File: src/rtl/branch_pkg.sv
// Types shared by the branch update queue and its entry storage.
package branch_pkg;

    localparam int BR_PC_NBITS = 32;

    typedef struct packed {
        logic                   taken;
        logic [BR_PC_NBITS-1:0] pc;
    } br_entry_t;

    // True when the queued prediction disagrees with the resolved direction.
    function automatic logic br_mispredict(input br_entry_t entry, input logic actual);
        return entry.taken != actual;
    endfunction

endpackage

File: src/rtl/branch_update_queue_storage.sv
// Entry array for the branch update queue: one write port, one combinational read port.
module branch_update_queue_storage
    import branch_pkg::*;
#(
    parameter int num_entries = 8,
    localparam int AW = $clog2(num_entries)
) (
    input  logic          clk,
    input  logic          we_i,
    input  logic [AW-1:0] waddr_i,
    input  br_entry_t     wdata_i,
    input  logic [AW-1:0] raddr_i,
    output br_entry_t     rdata_o
);

    br_entry_t mem_q [num_entries];

    // Synchronous write; contents are not reset because occupancy qualifies every read.
    always_ff @(posedge clk) begin
        if (we_i) begin
            mem_q[waddr_i] <= wdata_i;
        end
    end

    assign rdata_o = mem_q[raddr_i];

endmodule

File: src/rtl/branch_update_queue.sv
// In-order queue of branch predictions; drives predictor updates on resolve and flushes on mispredict.
module branch_update_queue
    import branch_pkg::*;
#(
    parameter int num_entries = 8,
    parameter int cnt_nbits   = 32,
    localparam int PTR_W = $clog2(num_entries),
    localparam int OCC_W = $clog2(num_entries + 1)
) (
    input  logic                   clk,
    input  logic                   reset,
    input  logic                   pred_val,
    output logic                   pred_rdy,
    input  logic                   pred_taken,
    input  logic [BR_PC_NBITS-1:0] pred_pc,
    input  logic                   resolve_val,
    output logic                   resolve_rdy,
    input  logic                   resolve_taken,
    output logic                   update_en,
    output logic                   update_val,
    output logic [BR_PC_NBITS-1:0] update_pc,
    output logic                   mispredict,
    output logic [cnt_nbits-1:0]   num_branches,
    output logic [cnt_nbits-1:0]   num_mispredicts,
    output logic [OCC_W-1:0]       occupancy
);

    logic [PTR_W-1:0]       head_q, head_d;
    logic [PTR_W-1:0]       tail_q, tail_d;
    logic [OCC_W-1:0]       occ_q, occ_d;
    logic                   update_en_q, update_en_d;
    logic                   update_val_q, update_val_d;
    logic [BR_PC_NBITS-1:0] update_pc_q, update_pc_d;
    logic                   mispredict_q, mispredict_d;
    logic [cnt_nbits-1:0]   nbr_q, nbr_d;
    logic [cnt_nbits-1:0]   nmis_q, nmis_d;

    logic      enq_fire_s;
    logic      res_fire_s;
    logic      mis_s;
    logic      wr_en_s;
    br_entry_t wr_entry_s;
    br_entry_t head_entry_s;

    branch_update_queue_storage #(
        .num_entries(num_entries)
    ) u_storage (
        .clk     (clk),
        .we_i    (wr_en_s),
        .waddr_i (tail_q),
        .wdata_i (wr_entry_s),
        .raddr_i (head_q),
        .rdata_o (head_entry_s)
    );

    assign pred_rdy    = (occ_q != OCC_W'(num_entries));
    assign resolve_rdy = (occ_q != {OCC_W{1'b0}});

    // Handshake decode; a mispredicting resolve turns any same-cycle enqueue into a dropped wrong-path entry.
    always_comb begin
        enq_fire_s       = pred_val && pred_rdy;
        res_fire_s       = resolve_val && resolve_rdy;
        mis_s            = res_fire_s && br_mispredict(head_entry_s, resolve_taken);
        wr_en_s          = enq_fire_s && !mis_s;
        wr_entry_s.taken = pred_taken;
        wr_entry_s.pc    = pred_pc;
    end

    // Pointer and occupancy next state, including the flush that empties the queue behind the resolved head.
    always_comb begin
        head_d = head_q;
        tail_d = tail_q;
        occ_d  = occ_q;
        if (res_fire_s) begin
            head_d = head_q + PTR_W'(1);
        end else begin
            head_d = head_q;
        end
        if (mis_s) begin
            tail_d = head_q + PTR_W'(1);
            occ_d  = {OCC_W{1'b0}};
        end else if (enq_fire_s) begin
            tail_d = tail_q + PTR_W'(1);
            occ_d  = occ_q + OCC_W'(1) - OCC_W'(res_fire_s);
        end else begin
            tail_d = tail_q;
            occ_d  = occ_q - OCC_W'(res_fire_s);
        end
    end

    // Update pulse and saturating statistics; update_val/update_pc hold between resolves.
    always_comb begin
        update_en_d  = res_fire_s;
        mispredict_d = mis_s;
        update_val_d = update_val_q;
        update_pc_d  = update_pc_q;
        nbr_d        = nbr_q;
        nmis_d       = nmis_q;
        if (res_fire_s) begin
            update_val_d = resolve_taken;
            update_pc_d  = head_entry_s.pc;
        end else begin
            update_val_d = update_val_q;
            update_pc_d  = update_pc_q;
        end
        if (res_fire_s && (nbr_q != {cnt_nbits{1'b1}})) begin
            nbr_d = nbr_q + cnt_nbits'(1);
        end else begin
            nbr_d = nbr_q;
        end
        if (mis_s && (nmis_q != {cnt_nbits{1'b1}})) begin
            nmis_d = nmis_q + cnt_nbits'(1);
        end else begin
            nmis_d = nmis_q;
        end
    end

    // State registers with synchronous reset; reset overrides a resolve from the previous cycle.
    always_ff @(posedge clk) begin
        if (reset) begin
            head_q       <= {PTR_W{1'b0}};
            tail_q       <= {PTR_W{1'b0}};
            occ_q        <= {OCC_W{1'b0}};
            update_en_q  <= 1'b0;
            update_val_q <= 1'b0;
            update_pc_q  <= {BR_PC_NBITS{1'b0}};
            mispredict_q <= 1'b0;
            nbr_q        <= {cnt_nbits{1'b0}};
            nmis_q       <= {cnt_nbits{1'b0}};
        end else begin
            head_q       <= head_d;
            tail_q       <= tail_d;
            occ_q        <= occ_d;
            update_en_q  <= update_en_d;
            update_val_q <= update_val_d;
            update_pc_q  <= update_pc_d;
            mispredict_q <= mispredict_d;
            nbr_q        <= nbr_d;
            nmis_q       <= nmis_d;
        end
    end

    assign update_en       = update_en_q;
    assign update_val      = update_val_q;
    assign update_pc       = update_pc_q;
    assign mispredict      = mispredict_q;
    assign num_branches    = nbr_q;
    assign num_mispredicts = nmis_q;
    assign occupancy       = occ_q;

endmodule

File: config.mk
export PLATFORM = ihp-sg13g2
export DESIGN_NAME = branch_update_queue
export DESIGN_NICKNAME = d
export VERILOG_FILES = /design/src/rtl/branch_pkg.sv /design/src/rtl/branch_update_queue_storage.sv /design/src/rtl/branch_update_queue.sv
export SDC_FILE = /design/constraint.sdc
export NUM_CORES = 1
export LEC_CHECK = 0
export BUFFER_PORTS_ARGS = -buffer_cell sg13g2_buf_4
export CAP_MARGIN = 10
export CORE_MARGIN = 20
export CORE_UTILIZATION = 37
export DETAILED_ROUTE_END_ITERATION = 8
export PLACE_DENSITY = 0.64
export SLEW_MARGIN = 20
export SYNTH_ARGS = -nofsm -noshare
export SYNTH_HDL_FRONTEND = slang
export SYNTH_HIERARCHICAL = 1
export SYNTH_SLANG_ARGS = --single-unit
File: constraint.sdc
create_clock -name clk -period 4.8 [get_ports clk]
set_clock_uncertainty 0.05 [all_clocks]
set_input_delay 0.24 -clock clk [delete_from_list [all_inputs] [get_ports clk]]
set_output_delay 0.24 -clock clk [all_outputs]
set_load 0.02 [all_outputs]
==> reports/qor.yml, run 1 <==
worstPathArrival_ps: 2870
pre_cts_slack_ps: 2010
initial_core_util: 0.375
grt_pass1_vias: 12200
cts-root-buf: "buf_16"
drive_above_1_share: 0.111
ios: 143
outcome: "finished, final reports clean"
worst_slack_ps: 2040
wl_metal2_mm: 29.3
crit_type: "reg2reg"
cp.buffers_inverters: 2
drt_pass1_iterations: 4
ctsResizeCount: 0
drc: 0
wire_per_inst_um: 30.4
grtUsageTotal: 0.0656
syn-instance-count: 1373
clkSlewWorstSetupHoldPaths_ps: 20
worstHoldPathType: "in2reg"
grt_start_max_net_pins: 9
setup_tns_ps: 0
yosysMostFrequentCell: "dfrbpq_1"
gp_congestion: 0.545
htreeDepth: 3
cts_made_buffers: 56
synth.avg_cell_area_sq_um: 24.0
critPathMaxStageDelay_ps: 410
rows: 78
fin_area_sq_um: 39100
synth-main-ff-cell: "dfrbpq_1"
p_per_area_nw_per_um2: 248
cts.sink_count: 373
antennaDiodeCount: 0
placed_area_sq_um: 36500
hold_violations: 0
slew_viol_final: 0
die_w_um: 338
fin_crit_ps: 2760
end_kind: "flop"
cap_violations: 0
n_tap_cell: 0
p_leak_nw: 3310
die-area_sq_um: 115000
max_freq_ghz: 0.362
core_sq_um: 87900
antenna_found_initial: 0
antenna_left: 0
syn_area_sq_um: 32900
relSlewSlack: 0.781
worstSkewPairLatency_ps: 280
wl_metal4_um: 504
crit_chain: "mux4_1 > mux2_1 > xor2_1 > nand3_1 > and2_1 > nand2_2 > nor2_1 > buf_1 > buf_1 > mux2_1"
slowest_stage: "nor2_1"
setup_viol: 0
grt_setup_unrepaired: "false"
drv_fanout: 0
drtIter0Drc: 471
ys_ff_latch: 373
grt_overflow: 0
clock_path_buffers: 3
vias: 11070
crit_path_start_kind: "flop"
peakVddDrop_v: 0.00617
dp_hpwl_mm: 43.8
seq_area_frac_synth: 0.555
ys_types: 38
yosys-top-cells-count: "373 x dfrbpq_1, 311 x mux2_1, 98 x nand2_1"
post-route-period-util: 0.576
worstPathRequired_ps: 4910
cts_tree: "built"
holdBufCountCts: 0
synth_top_cell_area_share: 0.555
finalWirelength_mm: 58.1
area_delta_synth_final_pct: 18.7
io_buffers: 142
yosysTopAreaCell: "dfrbpq_1"
path_delay_family: "simple AND/OR/NAND/NOR gates"
grt_pass1_wl_mm: 89.0
worst-slew-pin-transition_ps: 548
synthTopCellsByArea: "dfrbpq_1 55%, mux2_1 17%, mux4_1 7.6%"
via_per_inst: 5.79
yosys_warnings: 4
die_h_um: 338
cts_setup_buffers: 0
final_nets: 1951
cp_max_fo: 8
metal3_length_mm: 28.3
## kinds of logic after synthesis
logic type	synth area share
muxes	0.249
DFF	0.555
and+or+nand+nor	0.0905
buffers and inverters	0.0636
AOI/OAI and AO/OA	0.0352
xor gates and xnor gates	0.00617
other	0.000441
## worst reg2reg max path, stage delays in order (launching register included)
cell and delay [ps]:
dfrbpq_1 310, mux4_1 290, mux2_1 160, xor2_1 120, nand3_1 170, and2_1 200
nand2_2 80, nor2_1 410, buf_1 350, buf_1 290, mux2_1 210
## cells in the final DEF, fill, tap and decap left out, drive strengths merged, types with 9 or more instances in the layout
cell type / n
mux4: 66
nor3: 27
nand3: 22
dfrbpq: 373
or3: 27
xnor2: 9
a21oi: 83
nand2: 99
o21ai: 37
nor4: 11
nor2b: 14
inv: 24
and3: 12
and4: 12
mux2: 314
buf: 305
nor2: 47
tiehi: 373
nand4: 18
## layout make-up
cell class / instances / area (sq um)
multi-input combinational: 838 / 12600
inverter: 24 / 131
tie: 373 / 2710
timing repair buffer: 247 / 2820
clock buffer: 58 / 2610
fill: 4965 / 48800
sequential: 373 / 18300
## report_power, final
part	switching [mW]	internal, mW
Sequential	0.320	5.46
Combinational	0.440	0.833
Clock	0.916	1.74
## routing by layer
layer	vias to the layer above	track usage	share of wire
Metal1	5980	-	-
Metal2	4989	0.149	0.50
Metal3	101	0.116	0.49
Metal4	0	0.000110	0.0087
Metal5	-	0	0
## registers in the layout, indices dropped and copies added (netlist names)
name and cells:
update_en 1, tail_q 3, update_pc 32, mispredict 1, u_storage/mem_q 264, occupancy 4, num_branches 32, update_val 1
num_mispredicts 32, head_q 3
## path summary, 6_finish.rpt
kind                 startpoint                     end  slack (ps)  cells after the start
hold / removal    resolve_taken              update_val         110                      3
hold reg to reg   update_pc[24]           update_pc[24]         250                      2
setup / recovery      head_q[2]  u_storage/mem_q[3][30]        2040                     10
setup reg to reg      head_q[2]  u_storage/mem_q[3][30]        2040                     10
## per-stage QoR
step,utilization,total power [mW],std cells,hold slack (ps)
after floorplan,-,6.77,1744,248
after global placement,0.415,7.07,1855,240
after detailed placement,0.415,7.10,1855,243
after CTS,0.445,9.78,1913,62.6
after global routing,0.445,10.1,1913,62.0
final,0.445,9.72,1913,112
Note: power is estimated with default switching activity, not from simulation.
==> run 2, diff against run 1 <==
Clock period 4.8 ns to 2.8 ns, I/O delays scaled along.
==> run 2 against run 1 <==
Combinational power rose by 74%; total power rose by 72%; clock power rose by 71%; register-to-register slack got worse by 1600 ps; global-route usage barely moved; via count rose by 1.3%; worst hold slack got worse by 70 ps; critical path depth fell by 1; sequential cell count did not move; die area did not move; largest power group unchanged.
==> reports/qor.yml, run 2 (synthesis results as in run 1) <==
fin_crit_ps: 2330
critPathMaxStageDelay_ps: 440
die_h_um: 338
crit_path_start_kind: "flop"
clock_path_buffers: 3
rows: 78
largest_register_ff_count: 264
grt_overflow: 0
drive_above_1_share: 0.118
grtUsageTotal: 0.0659
metal3_length_mm: 28.8
peakVddDrop_v: 0.00621
wire_per_inst_um: 30.1
drt_pass1_iterations: 4
hold_end: "u_storage/mem_q[6][30]"
cts_made_buffers: 56
ios: 143
ctsResizeCount: 0
regMostFlops: "u_storage/mem_q"
cts_tree: "built"
hp-start: "pred_pc[30]"
cp.buffers_inverters: 1
io_buffers: 142
max_freq_ghz: 0.429
initial_core_util: 0.375
drc: 0
grt_pass1_vias: 12331
r2r_slack_ps: 470
setup_tns_ps: 0
reg2reg_depth: 9
slowest_stage: "nor2_1"
post-route-period-util: 0.832
fin_area_sq_um: 39700
hold_violations: 0
drtIter0Drc: 416
vias: 11218
crit_type: "reg2reg"
via_per_inst: 5.78
path_delay_family: "simple AND/OR/NAND/NOR gates"
worstHoldPathType: "in2reg"
placed_area_sq_um: 36600
worstSkewPairLatency_ps: 280
n_tap_cell: 0
slew_viol_final: 0
worstPathRequired_ps: 2910
min_delay_path_depth: 2
final_nets: 1980
grt_start_max_net_pins: 9
cts.sink_count: 373
crit_top_cell: "mux2_1"
setup_viol: 0
crit_chain: "mux4_1 > mux2_1 > xor2_1 > nand3_1 > and2_1 > nand2_2 > nor2_1 > buf_2 > mux2_1"
final_cell_mix: "373 x dfrbpq_1, 373 x tiehi, 311 x mux2_1"
dp_hpwl_mm: 43.9
worst-slew-pin-transition_ps: 559
gp_congestion: 0.547
worst_slack_ps: 470
clkSlewWorstSetupHoldPaths_ps: 20
finalWirelength_mm: 58.5
pre_cts_slack_ps: 393
relSlewSlack: 0.777
cts-root-buf: "buf_16"
whs_ps: 42.0
die_w_um: 338
die-area_sq_um: 115000
area_delta_synth_final_pct: 20.4
wl_metal2_mm: 29.3
worstPathArrival_ps: 2440
reg2reg_from: "head_q[2]"
antenna_found_initial: 0
grt_pass1_wl_mm: 89.6
core_sq_um: 87900
grt_setup_unrepaired: "false"
cts_setup_buffers: 0
p_leak_nw: 3290
drv_fanout: 0
antennaDiodeCount: 0
cp_max_fo: 8
htreeDepth: 3
r2r-end: "u_storage/mem_q[3][8]"
outcome: "finished, final reports clean"
p_per_area_nw_per_um2: 420
wl_metal4_um: 387
cap_violations: 0
antenna_left: 0
end_kind: "flop"
-- run 2: repair_timing --
action                     4_1_cts  5_1_grt
setup endpoints to repair        0        0
hold buffers                    29        0
hold endpoints to repair       142        0
-- run 2: final cells by class --
type	instances	area, sq um
Clock buffer	58	2610
Fill cell	4935	48200
Inverter	24	131
Multi-Input combinational cell	838	12600
Sequential cell	373	18300
Tie cell	373	2710
Timing Repair Buffer	276	3380
-- run 2: through the flow --
step	cells	power [mW]	utilization
global placement	1855	12.1	0.416
floorplan	1744	11.6	-
finish	1942	16.7	0.451
CTS	1942	16.8	0.451
global route	1942	17.3	0.451
detailed placement	1855	12.2	0.416
-- run 2: how the worst max path moves through the flow --
stage | depth (start not counted) | startpoint | end
2_1_floorplan | 15 | head_q[2] | u_storage/mem_q[2][10]
3_3_place_gp | 9 | head_q[2] | u_storage/mem_q[3][4]
3_5_place_dp | 9 | head_q[2] | u_storage/mem_q[3][8]
4_1_cts | 9 | head_q[2] | u_storage/mem_q[3][8]
5_1_grt | 9 | head_q[2] | u_storage/mem_q[3][0]
6_report | 9 | head_q[2] | u_storage/mem_q[3][8]
-- run 2: report_power, final --
part	internal, mW	switching [mW]
Sequential	9.37	0.552
Clock	2.98	1.56
Combinational	1.45	0.752
-- run 2: metal layers --
metal	share of wire	GRT usage	vias up
Metal4	0.0066	0.000220	0
Metal2	0.50	0.147	5094
Metal5	0	0	-
Metal3	0.49	0.118	84
Metal1	-	-	6040
==> run 3, diff against run 2 <==
Settings changed: ABC_AREA set to 1, PLACE_DENSITY 0.64 to 0.66.
Clock period 2.8 ns to 2 ns, I/O delays scaled along.
==> run 3 against run 2 <==
The run now ends with negative setup slack unresolved; wire length grew 22%; clock power up 40%; setup slack lost 790 ps; utilization up 3.0 points; fmax grew 0.52%; sequential share of layout area fell by 5.3 points; final cell count grew 66%; synthesized cell count is 76% higher; largest power group unchanged.
==> reports/qor.yml, run 3 <==
outcome: "complete, but fails checks"
violations: "negative setup slack"
drt_pass1_iterations: 5
synth.avg_cell_area_sq_um: 14.5
use_metal3: 0.120
p_per_area_nw_per_um2: 574
peakVddDrop_v: 0.0238
slew_viol_final: 0
final_nets: 3253
regMostFlops: "u_storage/mem_q"
cts_made_buffers: 56
worst-slew-pin-transition_ps: 279
drv_fanout: 0
clkSlewWorstSetupHoldPaths_ps: 20
antenna_found_initial: 0
die_h_um: 348
worstPathRequired_ps: 2120
yosys_warnings: 4
gp_congestion: 0.501
worstPathArrival_ps: 2440
antennaDiodeCount: 0
wire_per_inst_um: 22.2
worstHoldPathType: "in2reg"
p_leak_nw: 3270
grt_start_max_net_pins: 9
cts-root-buf: "buf_16"
yosysMostFrequentCell: "nand2_1"
use_metal4: 0.000347
drtIter0Drc: 677
setup_viol: 64
slowest_stage: "dfrbpq_2"
grt_pass1_vias: 16986
filler_cell_count: 5539
via_per_inst: 5.22
yosysTopAreaCell: "dfrbpq_1"
grt_overflow: 0
largest_register_ff_count: 264
syn_area_sq_um: 35200
ys_ff_latch: 373
ys_types: 32
area_delta_synth_final_pct: 27.3
die-area_sq_um: 121000
globalRoutemetal2Util: 0.186
crit_type: "reg2reg"
relSlewSlack: 0.889
dp_hpwl_mm: 53.9
cap_violations: 0
io_buffers: 142
clock_path_buffers: 3
grt_pass1_wl_mm: 111
vias: 16775
die_w_um: 348
post-route-period-util: 1.16
worstSkewPairLatency_ps: 280
syn-instance-count: 2421
synth_top_cell_area_share: 0.519
crit_path_start_kind: "flop"
final_cell_mix: "659 x nand2_1, 373 x tiehi, 364 x dfrbpq_1"
max_freq_ghz: 0.431
top_usage_layer: "Metal2"
final_common_cell: "nand2_1"
drc: 0
grtUsageTotal: 0.0750
cp_max_fo: 5
critPathMaxStageDelay_ps: 190
fin_crit_ps: 2320
finalWirelength_mm: 71.3
crit_chain: "nand2_2 > nor3_2 > nand4_1 > nor3_2 > nand4_1 > buf_1 > nor3_2 > nand4_1 > nor3_2 > nand4_1 > nor3_2 > nand4_1 > nand2_2 > buf_8 > buf_16 > nand2b_1 > nand2_1 > nor2_1"
cts.sink_count: 373
end_kind: "flop"
initial_core_util: 0.378
synth-main-ff-cell: "dfrbpq_1"
synthTopCellsByArea: "dfrbpq_1 52%, nand2_1 14%, o21ai_1 7.1%"
htreeDepth: 3
rows: 80
cts_tree: "built"
hold_violations: 0
core_sq_um: 93200
pre_cts_slack_ps: -360
n_tap_cell: 0
seq_area_frac_synth: 0.519
worst_slack_ps: -318
whs_ps: 55.7
ios: 143
antenna_left: 0
drive_above_1_share: 0.137
grt_setup_unrepaired: "true"
yosys-top-cells-count: "691 x nand2_1, 373 x dfrbpq_1, 287 x inv_1"
==> run 3: area by class of cell <==
class / count / area (sq um) / share of cell area
Sequential cell: 373 / 18300 / 0.408
Inverter: 290 / 1590 / 0.0355
Timing Repair Buffer: 512 / 5740 / 0.128
Clock buffer: 58 / 2610 / 0.0582
Tie cell: 373 / 2710 / 0.0604
Multi-Input combinational cell: 1609 / 13900 / 0.310
==> run 3: cells by family (layout without fill, tap and decap cells) <==
kind of cell	Yosys count	in the layout	synth area share
buffers and inverters	437	860	0.0970
DFF	373	373	0.519
other	2	373	0.000412
xor gates and xnor gates	34	34	0.0140
and+or+nand+nor	1127	1127	0.252
AOI/OAI and AO/OA	448	448	0.117
==> run 3: worst paths after layout <==
check	from	to	slack (ps)	depth (start not counted)
worst max-delay path	num_branches[0]	num_branches[1]	-320	18
worst max register to register	num_branches[0]	num_branches[1]	-320	18
worst min-delay path	pred_val	occupancy[3]	60	5
worst min register to register	u_storage/mem_q[0][23]	u_storage/mem_q[0][23]	230	2
==> run 3: repair_timing <==
action	CTS	global route
setup buffers	63	18
hold endpoints to repair	1	0
endpoints found under the setup margin	83	286
hold buffers	1	0
gates resized for setup	62	73
pin swaps	36	31
==> run 3: metrics by stage <==
step / setup TNS (ps) / util / power [mW] / std cells / cell area [sq um]
floorplan: -26110 / - / 17.5 / 2792 / 38000
global placement: -14530 / 0.437 / 19.0 / 3085 / 40700
global route: -46960 / 0.481 / 27.0 / 3215 / 44800
finish: -16560 / 0.481 / 25.7 / 3215 / 44800
CTS: -14720 / 0.474 / 25.7 / 3203 / 44200
detailed placement: -19050 / 0.437 / 19.2 / 3085 / 40700
==> run 3: critical path: cells and delay by family, from the launching register on <==
| kind | cells | cell delay (ps) |
|---|---|---|
| buffers and inverters | 3 | 290 |
| DFF | 1 | 190 |
| and+or+nand+nor | 15 | 1670 |
==> run 3: power by group <==
group          internal (mW)  total (mW)  switching (mW)
logic                   2.37        5.66            3.29
registers               13.0        13.7           0.719
clock network           4.18        6.38            2.20
total                   19.5        25.7            6.21
==> run 3: routing by layer <==
layer	part of all wire	vias up	wire, um
Metal2	0.54	7404	38800
Metal4	0.022	0	1540
Metal1	-	9120	-
Metal5	0	-	0
Metal3	0.44	251	31000
